## src/rtl/count_pkg.sv

```systemverilog
// Shared definitions for the counter-lab run-control block: FSM state
// encoding (also driven out on the debug/LED state port) and its width.
package count_pkg;

    localparam int STATE_W = 2;

    typedef enum logic [STATE_W-1:0] {
        S_IDLE   = 2'd0,
        S_RUN    = 2'd1,
        S_PAUSED = 2'd2,
        S_DONE   = 2'd3
    } state_t;

endpackage

```

## src/rtl/count_sequencer_tick_divider.sv

```systemverilog
// Prescaler for count_sequencer. While en is high the internal count
// advances once per clock. When the count equals div, step is asserted
// combinationally for that cycle and the count returns to zero, so one
// step is produced every div+1 enabled cycles. clr forces the count to
// zero and takes priority over en. With en low the count holds, which is
// how a pause keeps the partially elapsed period.
module tick_divider #(
    parameter int DIV_W = 4
) (
    input  logic             clk,
    input  logic             reset,
    input  logic             en,
    input  logic             clr,
    input  logic [DIV_W-1:0] div,
    output logic             step
);

    logic [DIV_W-1:0] cnt;

    assign step = en && (cnt == div);

    // Prescale count: clear, wrap on terminal value, or hold when not enabled.
    always_ff @(posedge clk or negedge reset) begin
        if (!reset) begin
            cnt <= '0;
        end else if (clr) begin
            cnt <= '0;
        end else if (en) begin
            if (cnt == div) begin
                cnt <= '0;
            end else begin
                cnt <= cnt + 1'b1;
            end
        end
    end

endmodule

```

## src/rtl/count_sequencer.sv

```systemverilog
// Run-control FSM and timebase for the counter-lab up-counters.
// Controls start, stop and pause are plain levels sampled on every rising
// edge, with stop taking precedence over start, and start over pause.
// limit, div and auto_reload are captured only when a run starts, so
// changing them mid-run has no effect until the next start. done is a
// registered one-cycle pulse on every terminal-count step.
module count_sequencer
    import count_pkg::*;
#(
    parameter int WIDTH = 2,
    parameter int DIV_W = 4
) (
    input  logic             clk,
    input  logic             reset,
    input  logic             start,
    input  logic             stop,
    input  logic             pause,
    input  logic             auto_reload,
    input  logic [WIDTH-1:0] limit,
    input  logic [DIV_W-1:0] div,
    output logic [WIDTH-1:0] count,
    output logic             busy,
    output logic             done,
    output logic [1:0]       state
);

    state_t           state_q;
    state_t           state_d;
    logic [WIDTH-1:0] count_q;
    logic [WIDTH-1:0] limit_q;
    logic [DIV_W-1:0] div_q;
    logic             reload_q;
    logic             done_q;

    logic             load;      // capture run settings and zero the counter
    logic             clr_div;   // zero the prescaler
    logic             tick_en;   // prescaler advances this cycle
    logic             tick;      // a counting step happens this cycle
    logic             term;      // counter sits at the captured terminal count

    // The prescaler only runs in RUN with neither pause nor stop sampled.
    assign tick_en = (state_q == S_RUN) && !pause && !stop;
    assign term    = (count_q == limit_q);

    tick_divider #(
        .DIV_W (DIV_W)
    ) u_tick_divider (
        .clk   (clk),
        .reset (reset),
        .en    (tick_en),
        .clr   (clr_div),
        .div   (div_q),
        .step  (tick)
    );

    // State register.
    always_ff @(posedge clk or negedge reset) begin
        if (!reset) begin
            state_q <= S_IDLE;
        end else begin
            state_q <= state_d;
        end
    end

    // Next-state and control decode; stop overrides everything else.
    always_comb begin
        state_d = state_q;
        load    = 1'b0;
        clr_div = 1'b0;
        if (stop) begin
            state_d = S_IDLE;
            clr_div = 1'b1;
        end else begin
            case (state_q)
                S_IDLE, S_DONE: begin
                    if (start) begin
                        load    = 1'b1;
                        clr_div = 1'b1;
                        state_d = S_RUN;
                    end
                end
                S_RUN: begin
                    if (pause) begin
                        state_d = S_PAUSED;
                    end else if (tick && term && !reload_q) begin
                        state_d = S_DONE;
                    end
                end
                S_PAUSED: begin
                    if (!pause) begin
                        state_d = S_RUN;
                    end
                end
                default: state_d = S_IDLE;
            endcase
        end
    end

    // Counter, captured run settings and the done pulse.
    always_ff @(posedge clk or negedge reset) begin
        if (!reset) begin
            count_q  <= '0;
            limit_q  <= '0;
            div_q    <= '0;
            reload_q <= 1'b0;
            done_q   <= 1'b0;
        end else begin
            done_q <= 1'b0;
            if (stop) begin
                count_q <= '0;
            end else if (load) begin
                limit_q  <= limit;
                div_q    <= div;
                reload_q <= auto_reload;
                count_q  <= '0;
            end else if (tick) begin
                if (term) begin
                    done_q <= 1'b1;
                    if (reload_q) begin
                        count_q <= '0;
                    end
                end else begin
                    count_q <= count_q + 1'b1;
                end
            end
        end
    end

    assign count = count_q;
    assign done  = done_q;
    assign state = state_q;
    assign busy  = (state_q == S_RUN) || (state_q == S_PAUSED);

endmodule

```

## config.mk

```make
export PLATFORM = asap7
export DESIGN_NAME = count_sequencer
export DESIGN_NICKNAME = d
export VERILOG_FILES = /design/src/rtl/count_pkg.sv /design/src/rtl/count_sequencer_tick_divider.sv /design/src/rtl/count_sequencer.sv
export SDC_FILE = /design/constraint.sdc
export NUM_CORES = 1
export LEC_CHECK = 0
export BUFFER_PORTS_ARGS = -buffer_cell BUFx2_ASAP7_75t_R
export CAP_MARGIN = 20
export CORE_MARGIN = 1.2
export CORE_UTILIZATION = 60
export CORNER = WC
export DETAILED_ROUTE_END_ITERATION = 16
export PLACE_DENSITY = 0.91
export SYNTH_ARGS = -nofsm -noshare
export SYNTH_HDL_FRONTEND = slang
export SYNTH_HIERARCHICAL = 1
export SYNTH_MINIMUM_KEEP_SIZE = 0
export SYNTH_SLANG_ARGS = --single-unit
```

## constraint.sdc

```tcl
# times in ps, capacitances in fF
create_clock -name clk -period 1220 [get_ports clk]
set_input_delay 122 -clock clk [delete_from_list [all_inputs] [get_ports clk]]
set_output_delay 122 -clock clk [all_outputs]
set_load 3 [all_outputs]
```

# After elaboration in Yosys (flattened, before gate mapping)
# Index checks and enable logic that the tools add are counted.
[op_classes] n_addsub=2 n_eq_ne=9 muxes=22 reduce_logical=16 bitwise=1
[ops] cell="2-bit two-way mux" count=10
[ops] cell="4-bit two-way mux" count=3
[ops] cell="1-bit two-way mux" count=8
[ops] cell="3-bit inequality test (second input constant)" count=2
[ops] cell="2-bit case mux with 3 select lines" count=1
[ops] cell="1-bit logical AND" count=5
[ops] cell="4-bit by 1-bit adder with 4-bit output (second input constant)" count=1
[ops] cell="2-bit == test (second input constant)" count=2
[ops] cell="4-bit == test" count=1
[ops] cell="4-bit by 3-bit inequality test with 1-bit output (second input constant)" count=1
[ops] cell="4-bit inequality test (second input constant)" count=1
[ops] cell="2-bit AND reduction" count=2
[ops] cell="1-bit zero test" count=3
[ops] cell="3-bit AND reduction" count=1
[ops] cell="3-bit nonzero test" count=1
[ops] cell="2-bit by 1-bit adder with 2-bit output (second input constant)" count=1
[ops] cell="2-bit by 1-bit == test with 1-bit output (second input constant)" count=1
[ops] cell="2-bit == test" count=1
[ops] cell="2-bit zero test" count=1
[ops] cell="2-bit nonzero test" count=1
[ops] cell="2-bit OR reduction" count=1
[ops] cell="1-bit logical OR" count=1
[ops] cell="1-bit inverter" count=1
[totals] word_cells=57 output_inout_bits=6 in_bits=12 ff_bits=16

# Logic depth before layout (Yosys ltp)
# Gate-level depths: netlist (run 1).
[depth] ltp_word=10 ltp_mapped=9

# Cells and area by module
# Netlist (run 1), hierarchy kept.
[by_module_without_submodules] mod="count_sequencer" seq_area_each_um2=4.549 cells_each=71 instances=1 area_each_um2=9.623
[by_module_without_submodules] mod="tick_divider" seq_area_each_um2=1.516 cells_each=27 instances=1 area_each_um2=4.257

# Worst setup path before layout (run 1)
# No wires, ideal clock.
[synth_timing] path_kind="reg-to-reg" from="register state_q[1] (netlist: state[1])" to="register state_q[1] (netlist: state[1])" setup_slack_ps=703.8 t_arrival_ps=480.0 n_path_buf=0 stages_incl_launch_ff=10 synth_period_minus_slack_ps=516.2 path_cell_list="DFFASRHQNx1 INVx1 OR4x1 INVx1 INVx1 OR5x2 INVx5 AND4x1 OR3x1 AND4x1"
[synth_between] elab_chain_len=8 elab_cells_between_ends=16
[synth_lines] element="start, declared" line_no="count_sequencer.sv:27" text="state_t state_q;"
[synth_lines] element="start signal, assigned" line_no="count_sequencer.sv:61" text="state_q <= state_d;"
[synth_lines] element="2-bit by 1-bit == test with 1-bit output" line_no="count_sequencer.sv:42" text="assign tick_en = (state_q == S_RUN) && !pause && !stop;"
[synth_lines] element="1-bit logical AND (2 in a row)" line_no="count_sequencer.sv:42"
[synth_lines] element="named net tick_en" line_no="count_sequencer.sv:37" text="logic tick_en;"
[synth_lines] element="1-bit logical AND" line_no="count_sequencer_tick_divider.sv:20" text="assign step = en && (cnt == div);"
[synth_lines] element="named net tick" line_no="count_sequencer.sv:38" text="logic tick;"
[synth_lines] element="1-bit logical AND (2 in a row)" line_no="count_sequencer.sv:85" text="end else if (tick && term && !reload_q) begin"
[synth_lines] element="4-bit by 3-bit inequality test with 1-bit output (no line)"
[synth_lines] element="3-bit AND reduction (no line)"
# The timed path passes the listed nets, and every way through them passes these cells.
# A chain may end at the register's enable or synchronous reset.

# Worst setup path after layout (run 1)
# Same ends and word-level chain as after synthesis.

==> flow_summary.yaml, run 1 <==
power:
  p_leak_nw: 161
  irDropWorstVdd_v: 0.000667
  powerDensity_mw_per_mm2: 1460
  p_total_w: 0.0000246
setup_path:
  required_ps: 1260
  path_class: "reg2reg"
  critPathArrivalTime_ps: 559
  crit_start: "state[1]"
  cp_common_cell: "INVx1"
  cp-start-kind: "flop"
  worst_path_max_delay_cell: "DFFASRHQNx1"
  max_stage_delay_ps: 113
  critical-path-top-delay-family: "simple AND/OR/NAND/NOR gates"
  end_kind: "flop"
  cp.depth: 9
  path_buf_inv: 4
  reg2reg_depth: 9
  crit_chain: "INVx1 -> OR4x1 -> INVx1 -> INVx1 -> OR5x2 -> INVx5 -> AND4x1 -> OR3x1 -> AND4x1"
  r2r-end: "state[1]"
  reg2reg_from: "state[1]"
  rrSetupSlack_ps: 701
  cp_max_fo: 6
  worstSetupEndpoint: "state[1]"
clocking:
  cts_sinks: 16
  cts_setup_buffers: 0
  ctsHoldBuffers: 0
  clk_latency_ps: 62
  cts_tree: "done"
  numCtsBuffers: 3
  cts_root_buf: "BUFx2"
  ctsResizeCount: 0
  clk_pin_slew_ps: 40
  cts_buffer_depth: 2
  htree_levels: 1
final_layout:
  layout_common_cells: "BUFx2 (20), INVx1 (17), DFFASRHQNx1 (16), TIEHIx1 (16), NOR2x1 (11)"
  final_common_cell: "BUFx2"
  nets: 145
  fin_area_um2: 16.8
  drive_gt1_share_pct: 30.5
  antenna_cells: 0
  syn2layout_area_growth_pct: 21.0
drt:
  vias: 938
  wl_per_cell_um: 1.32
  wl_um: 217
  drt_iter0_markers: 25
  ant_nets: 0
  drt-pass1-iter-count: 2
  vias_per_cell: 5.68
  drc: 0
grt:
  use_m2_pct: 11.2
  grt_pass1_wl_um: 368
  first_global_vias: 902
  grt.busiest_layer: "M3"
  grt_max_degree: 17
  grt.m4_usage_pct: 2.21
  grt_overflow: 0
  grt_usage_pct: 5.72
  m3_usage_pct: 12.0
sta:
  finalMaxSlewViolations: 0
  maxSlewHeadroom_pct: 66.3
  finalClockSkew_ps: 5.20
  worst_pin_slew_ps: 108
  finalCriticalPeriod_ps: 519
  hold_viol: 0
  hold_slack_ps: 63.4
  setup_viol: 0
  fmax_ghz: 1.93
  setup_tns_ps: 0
  period_share_pct: 42.6
  rsz0062_at_grt: "false"
floorplanning:
  core-area_um2: 21.8
  die_height_um: 7.21
  start_util_pct: 63.6
  dieArea_um2: 52.0
  die_w_um: 7.21
  io_pins: 18
  placementRows: 17
synthesis:
  synth-warning-count: 33
  yosys.area.top_type: "DFFASRHQNx1"
  syn_area_um2: 13.9
  ys_seq_area_share_pct: 43.7
  synth-seq-cells: 16
  synth_cell_types: 27
  synth.area.top_cells: "DFFASRHQNx1 (44%), NOR2x1 (6.9%), XNOR2x1 (6.3%), INVx1 (5.4%), AO21x1 (4.4%)"
  avgSynthCellArea_um2: 0.142
  syn_inst: 98
  yosysTopAreaCellShare_pct: 43.7
placement:
  portBuffers: 17
  dpl_cell_area_um2: 16.6
  dpl.hpwl_um: 178
  place_congestion: 0.517
hold_path:
  hold_class: "in2async"
run:
  cap_viol_max_count: 0
run_status:
  status: "finished, final reports clean"
## worst min path at each step
stage	from	end	slack [ps]	cells after the start
after detailed placement	u_tick_divider/cnt[3]	u_tick_divider/cnt[3]	112	1
after global routing	reset	count[0]	60	1
after global placement	u_tick_divider/cnt[3]	u_tick_divider/cnt[3]	112	1
final	reset	state[1]	63	1
after CTS	reset	done	63	1
after floorplan	reset	count[0]	94	0
## cell families after synthesis
logic type	Yosys count	synth area share [%]
AO/OA/AOI/OAI	19	15.2
XOR/XNOR	8	9.77
buffers and inverters	20	7.56
flip-flops	16	43.7
other	2	0.630
AND/OR/NAND/NOR	33	23.1
## sequential cells by signal, indices dropped and copies added (netlist names)
| register | cells |
|---|---|
| limit_q | 2 |
| div_q | 4 |
| u_tick_divider/cnt | 4 |
| count | 2 |
| done | 1 |
| reload_q | 1 |
| state | 2 |
## Yosys cell counts
| cell type | n |
|---|---|
| AO31x2 | 1 |
| OAI21x1 | 2 |
| OR3x1 | 4 |
| OR2x2 | 2 |
| XNOR2x2 | 3 |
| INVx2 | 1 |
| OA21x2 | 5 |
| OA211x2 | 1 |
| OR2x4 | 1 |
| OR4x1 | 2 |
| AND3x1 | 4 |
| AOI211x1 | 1 |
| AND4x2 | 2 |
| AND2x2 | 1 |
| AND3x4 | 1 |
| DFFASRHQNx1 | 16 |
| AO32x1 | 2 |
| AO21x1 | 7 |
| NAND2x1 | 1 |
| INVx5 | 1 |
| AND4x1 | 3 |
| XNOR2x1 | 5 |
| INVx1 | 17 |
| OR5x2 | 1 |
| NOR2x1 | 11 |
| TIEHIx1 | 2 |
| BUFx6f | 1 |
## metrics by stage
stage	util (%)	cells	worst slack, ps
6_report	77.0	165	701
5_1_grt	77.0	165	680
2_1_floorplan	-	112	704
3_5_place_dp	76.0	162	691
3_3_place_gp	76.0	162	694
4_1_cts	77.0	165	702
## final cells by class
cell class / instances / area, um^2
Multi-Input combinational cell: 60 / 6.68
Sequential cell: 16 / 6.07
Fill cell: 122 / 5.02
Timing Repair Buffer: 17 / 1.24
Tap cell: 34 / 0.991
Inverter: 19 / 0.904
Tie cell: 16 / 0.700
Clock buffer: 3 / 0.219
## power by group
part / total, W / switching, W / internal (W)
combinational: 0.00000777 / 0.00000387 / 0.00000377
sequential: 0.0000115 / 0.00000128 / 0.0000102
clock: 0.00000534 / 0.00000336 / 0.00000198
## metal layers
metal / wire (um) / vias up
M2: 83 / 506
M4: 19 / 8
M6: 0 / 0
M7: 0 / -
M5: 7 / 0
M3: 107 / 57
M1: - / 367
No activity file was read; power rests on OpenSTA's default activity.
==> run 2, diff against run 1 <==
--- a/config.mk
+++ b/config.mk
@@ -5,13 +5,14 @@
 export SDC_FILE = /design/constraint.sdc
 export NUM_CORES = 1
 export LEC_CHECK = 0
+export ABC_AREA = 1
 export BUFFER_PORTS_ARGS = -buffer_cell BUFx2_ASAP7_75t_R
 export CAP_MARGIN = 20
 export CORE_MARGIN = 1.2
-export CORE_UTILIZATION = 60
+export CORE_UTILIZATION = 56
 export CORNER = WC
 export DETAILED_ROUTE_END_ITERATION = 16
-export PLACE_DENSITY = 0.91
+export PLACE_DENSITY = 0.86
 export SYNTH_ARGS = -nofsm -noshare
 export SYNTH_HDL_FRONTEND = slang
 export SYNTH_HIERARCHICAL = 1
==> constraint.sdc (replaced) <==
# times in ps, capacitances in fF
create_clock -name clk -period 494 [get_ports clk]
set_input_delay 49.4 -clock clk [delete_from_list [all_inputs] [get_ports clk]]
set_output_delay 49.4 -clock clk [all_outputs]
set_load 3 [all_outputs]
==> run 2 against run 1 <==
- setup slack worse by 680 ps
- clock skew up 0.18 ps
- synthesized cell count up 8.2%
- largest cell class unchanged
- critical path type unchanged
- non-clock buffer count up 2
- combinational power rose to 6.4 times the previous value
- largest power group is now combinational cells
==> flow_summary.yaml, run 2 <==
run_status:
  status: "finished, final reports clean"
setup_path:
  critPathArrivalTime_ps: 514
  reg2reg_depth: 11
  required_ps: 536
  end_kind: "flop"
  cp_max_fo: 3
  path_class: "reg2reg"
  cp-start-kind: "flop"
drt:
  wl_per_cell_um: 1.34
  vias_per_cell: 5.46
  drt-pass1-iter-count: 2
  wl_um: 238
  ant_nets: 0
  drc: 0
  drt_iter0_markers: 8
  vias: 966
clocking:
  ctsHoldBuffers: 1
  cts_root_buf: "BUFx2"
  numCtsBuffers: 3
  cts_tree: "done"
  clk_latency_ps: 65
  clk_pin_slew_ps: 44
  cts_setup_buffers: 0
  htree_levels: 1
  cts_buffer_depth: 2
  cts_sinks: 16
  ctsResizeCount: 0
run:
  cap_viol_max_count: 0
grt:
  grt_usage_pct: 5.57
  grt_pass1_wl_um: 407
  first_global_vias: 999
  grt_overflow: 0
  grt_max_degree: 17
final_layout:
  nets: 154
  syn2layout_area_growth_pct: 21.8
  post-route-util_pct: 72.8
  regArea_um2: 6.07
  multi_input_area_um2: 7.49
  fillers: 125
  antenna_cells: 0
  top_regs: "div_q x4, u_tick_divider/cnt x4"
  drive_gt1_share_pct: 31.2
  layout_common_cells: "BUFx2 (22), DFFASRHQNx1 (16), TIEHIx1 (16), INVx1 (15), NAND2x1 (15)"
  final_common_cell: "BUFx2"
power:
  p_int_w: 0.0000680
  combPwrFrac_pct: 45.0
  power.share.clock_pct: 17.7
  sw_frac_of_total_pct: 38.3
  powerDensity_mw_per_mm2: 6160
  p_leak_nw: 156
  seqPwrFrac_pct: 37.3
  irDropWorstVdd_v: 0.00263
  p_sw_w: 0.0000423
synthesis:
  synth-xor-area-share_pct: 8.70
  synthAdderAreaFrac_pct: 0
  synth_common_cells: "DFFASRHQNx1 (16), INVx1 (15), NAND2x1 (15)"
  synth_comb_area_leader: "simple AND/OR/NAND/NOR gates"
  yosys.area.top_type: "DFFASRHQNx1"
  synth-compound-area-share_pct: 15.5
  syn_inst: 106
  async_flop_share_pct: 100
  ys_seq_area_share_pct: 41.1
  synth_cell_types: 22
  yosysTopAreaCellShare_pct: 41.1
  avgSynthCellArea_um2: 0.139
  synth.area.top_cells: "DFFASRHQNx1 (41%), NAND2x1 (8.9%), NOR2x1 (7.1%), NAND3x1 (6.5%), OAI21x1 (5.5%)"
  syn_area_um2: 14.7
  yosysMostFrequentCell: "DFFASRHQNx1"
  synth-seq-cells: 16
  ys.flop_type: "DFFASRHQNx1"
  yosys.area_share.simple_pct: 26.6
  synth-warning-count: 33
sta:
  maxSlewHeadroom_pct: 68.0
  fmax_ghz: 2.12
  finalMaxSlewViolations: 0
  rsz0062_at_grt: "false"
  hold_viol: 0
  finalWorstSetupSlack_ps: 22.1
  setup_tns_ps: 0
  period_share_pct: 95.5
  setup_viol: 0
  finalCriticalPeriod_ps: 472
  finalClockSkew_ps: 5.38
  worst_pin_slew_ps: 102
floorplanning:
  placementRows: 18
  die_height_um: 7.53
  die_w_um: 7.53
  start_util_pct: 59.8
  io_pins: 18
  core-area_um2: 24.7
  dieArea_um2: 56.7
placement:
  pre_cts_ws_ps: 28.3
  portBuffers: 17
  dpl.hpwl_um: 198
  place_congestion: 0.540
hold_path:
  hold_class: "in2async"
-- run 2: power groups by stage --
stage                     sequential [W]   clock, W  combinational, W
after floorplan                0.0000409          0         0.0000425
after global placement         0.0000417          0         0.0000484
after detailed placement       0.0000419          0         0.0000494
after CTS                      0.0000412  0.0000198         0.0000497
after global routing           0.0000417  0.0000209         0.0000522
final                          0.0000412  0.0000196         0.0000497
-- run 2: critical path, stage by stage (launching register included) --
cell         delay (ps)
DFFASRHQNx1         112
INVx2                28
NOR2x1               30
AND3x1               64
INVx2                27
AOI21x1              26
NAND3x1              27
NOR2x1               32
NAND3x1              28
OAI21x1              30
AOI21x1              23
NOR2x1               21
-- run 2: cells by family after synthesis --
kind of cell    count (synthesis)
compound gates                 21
xor+xnor                        8
buf+inv                        20
flops                          16
other cells                     2
simple gates                   39
-- run 2: per-stage QoR --
stage          total power, W  hold slack (ps)  instances  area, um^2
2_1_floorplan       0.0000834             21.2        120        15.4
3_3_place_gp        0.0000902             68.6        172        17.5
3_5_place_dp        0.0000913             69.1        172        17.5
4_1_cts              0.000111             8.75        177        17.9
5_1_grt              0.000115             6.46        177        17.9
6_report             0.000111             8.10        177        17.9
-- run 2: final timing paths --
check / startpoint / endpoint / slack [ps]
worst max-delay path: state[1] / state[0] / 22
worst min-delay path: reset / count[1] / 8
worst max register to register: state[1] / state[0] / 22
worst min register to register: state[1] / state[1] / 97
max in group asynchronous: reset / div_q[2] / 454
min in group clk: auto_reload / reload_q / 11
-- run 2: layout make-up --
type | instances | share of cell area [%]
Sequential cell | 16 | 33.8
Tie cell | 16 | 3.90
Clock buffer | 4 | 2.19
Multi-Input combinational cell | 68 | 41.8
Inverter | 18 | 4.79
Timing Repair Buffer | 19 | 7.72
Tap cell | 36 | 5.85
-- run 2: metal layers --
layer  part of all wire, %  vias to the layer above  global-route usage [%]  wire length [um]
M4                     7.6                       16                    2.08                18
M7                       0                        -                       0                 0
M5                     6.7                        0                    3.09                16
M3                      53                       48                    11.9               126
M2                      32                      521                    10.2                76
M6                       0                        0                       0                 0
M1                       -                      381                       -                 -
==> run 3, diff against run 2 <==
--- a/config.mk
+++ b/config.mk
@@ -5,14 +5,13 @@
 export SDC_FILE = /design/constraint.sdc
 export NUM_CORES = 1
 export LEC_CHECK = 0
-export ABC_AREA = 1
 export BUFFER_PORTS_ARGS = -buffer_cell BUFx2_ASAP7_75t_R
 export CAP_MARGIN = 20
 export CORE_MARGIN = 1.2
-export CORE_UTILIZATION = 56
+export CORE_UTILIZATION = 55
 export CORNER = WC
 export DETAILED_ROUTE_END_ITERATION = 16
-export PLACE_DENSITY = 0.86
+export PLACE_DENSITY = 0.85
 export SYNTH_ARGS = -nofsm -noshare
 export SYNTH_HDL_FRONTEND = slang
 export SYNTH_HIERARCHICAL = 1
==> run 3 against run 2 <==
- critical path depth down 2
- utilization down 0.89 points
- global-route usage about the same
- highest routed layer unchanged
- sequential cell count unchanged
- largest cell class unchanged
- register-to-register slack about the same
- final area down 3.3%
- largest power group is now registers
- maximum frequency about the same
==> flow_summary.yaml, run 3 (same netlist as run 1, synthesis figures left out) <==
run_status:
  status: "finished, final reports clean"
placement:
  pre_cts_ws_ps: 23.8
  place_congestion: 0.500
  dpl.hpwl_um: 190
  portBuffers: 17
setup_path:
  worst_path_max_delay_cell: "DFFASRHQNx1"
  crit_chain: "INVx2 -> OR4x1 -> INVx2 -> INVx1 -> OR5x2 -> INVx5 -> AND4x1 -> OR3x1 -> AND4x1"
  max_stage_delay_ps: 100
  critPathArrivalTime_ps: 514
  cp_max_fo: 6
  required_ps: 537
  path_class: "reg2reg"
  end_kind: "flop"
  cp-start-kind: "flop"
drt:
  drt_iter0_markers: 62
  vias_per_cell: 5.56
  wl_per_cell_um: 1.38
  drt-pass1-iter-count: 2
  vias: 957
  wl_um: 237
  ant_nets: 0
  drc: 0
sta:
  setup_viol: 0
  fmax_ghz: 2.12
  hold_slack_ps: 8.73
  worst_pin_slew_ps: 102
  finalClockSkew_ps: 5.59
  finalCriticalPeriod_ps: 471
  setup_tns_ps: 0
  finalMaxSlewViolations: 0
  hold_viol: 0
  period_share_pct: 95.4
  rsz0062_at_grt: "false"
  finalWorstSetupSlack_ps: 22.5
  maxSlewHeadroom_pct: 68.1
floorplanning:
  io_pins: 18
  dieArea_um2: 55.1
  start_util_pct: 57.5
  core-area_um2: 24.1
  placementRows: 18
  die_height_um: 7.42
  die_w_um: 7.42
grt:
  first_global_vias: 934
  grt_overflow: 0
  grt_usage_pct: 5.59
  grt_max_degree: 17
  grt_pass1_wl_um: 412
clocking:
  ctsHoldBuffers: 1
  cts_root_buf: "BUFx2"
  cts_setup_buffers: 0
  htree_levels: 1
  cts_tree: "done"
  numCtsBuffers: 3
  clk_latency_ps: 64
  cts_buffer_depth: 2
  clk_pin_slew_ps: 44
  cts_sinks: 16
  ctsResizeCount: 0
final_layout:
  nets: 149
  drive_gt1_share_pct: 34.6
  post-route-util_pct: 71.9
  layout_common_cells: "BUFx2 (24), DFFASRHQNx1 (16), TIEHIx1 (16), INVx1 (15), NOR2x1 (11)"
  fillers: 144
  final_common_cell: "BUFx2"
  top_regs: "div_q x4, u_tick_divider/cnt x4"
  syn2layout_area_growth_pct: 25.0
  antenna_cells: 0
power:
  p_leak_nw: 171
  powerDensity_mw_per_mm2: 3890
  irDropWorstVdd_v: 0.00172
run:
  cap_viol_max_count: 0
hold_path:
  hold_class: "in2async"
-- run 3: changes by cell type in the layout (fill, tap and decap cells not counted), moves of 3 or more --
| cell | change |
|---|---|
| AOI21x1 | -3 |
| AND3x1 | +3 |
| NAND3x1 | -6 |
| XNOR2x1 | +5 |
| AO21x1 | +4 |
| NAND2x1 | -14 |
| XOR2x2 | -3 |
| OAI21x1 | -5 |
| AND4x1 | +3 |
-- run 3: path summary, 6_finish.rpt --
path / startpoint / to / slack (ps) / cells past startpoint
setup / recovery: state[1] / state[1] / 23 / 9
hold / removal: reset / count[1] / 9 / 2
setup reg to reg: state[1] / state[1] / 23 / 9
hold reg to reg: u_tick_divider/cnt[3] / u_tick_divider/cnt[3] / 109 / 1
max in group asynchronous: reset / div_q[2] / 452 / 2
min in group clk: limit[1] / limit_q[1] / 9 / 2
-- run 3: cell type report --
type / instances / area (um^2) / share of cell area [%]
Inverter: 19 / 0.933 / 5.38
Timing Repair Buffer: 21 / 1.53 / 8.82
Sequential cell: 16 / 6.07 / 35.0
Multi-Input combinational cell: 60 / 6.68 / 38.5
Tie cell: 16 / 0.700 / 4.03
Clock buffer: 4 / 0.394 / 2.27
Tap cell: 36 / 1.05 / 6.05
-- run 3: layer usage --
layer,wire (um),global-route usage [%],vias up
M1,-,-,376
M2,80,11.1,512
M3,124,11.5,56
M4,20,2.17,13
M5,11,2.52,0
M6,0,0,0
M7,0,0,-
-- run 3: critical path, delay by kind of cell (launching register included) --
family	cells	cell delay [ps]
flip-flops	1	100
AND/OR/NAND/NOR	5	262
buffers and inverters	4	86
-- run 3: metrics by stage --
step                      total power (W)  area (um^2)  instances
final                           0.0000675         17.4        172
after detailed placement        0.0000484         16.9        167
after CTS                       0.0000677         17.4        172
after global routing            0.0000703         17.4        172
after global placement          0.0000480         16.9        167
after floorplan                 0.0000443         14.5        112
-- run 3: power by group --
group          internal (W)  switching [W]
clock network     0.0000102     0.00000919
registers         0.0000251     0.00000287
logic            0.00000966      0.0000103
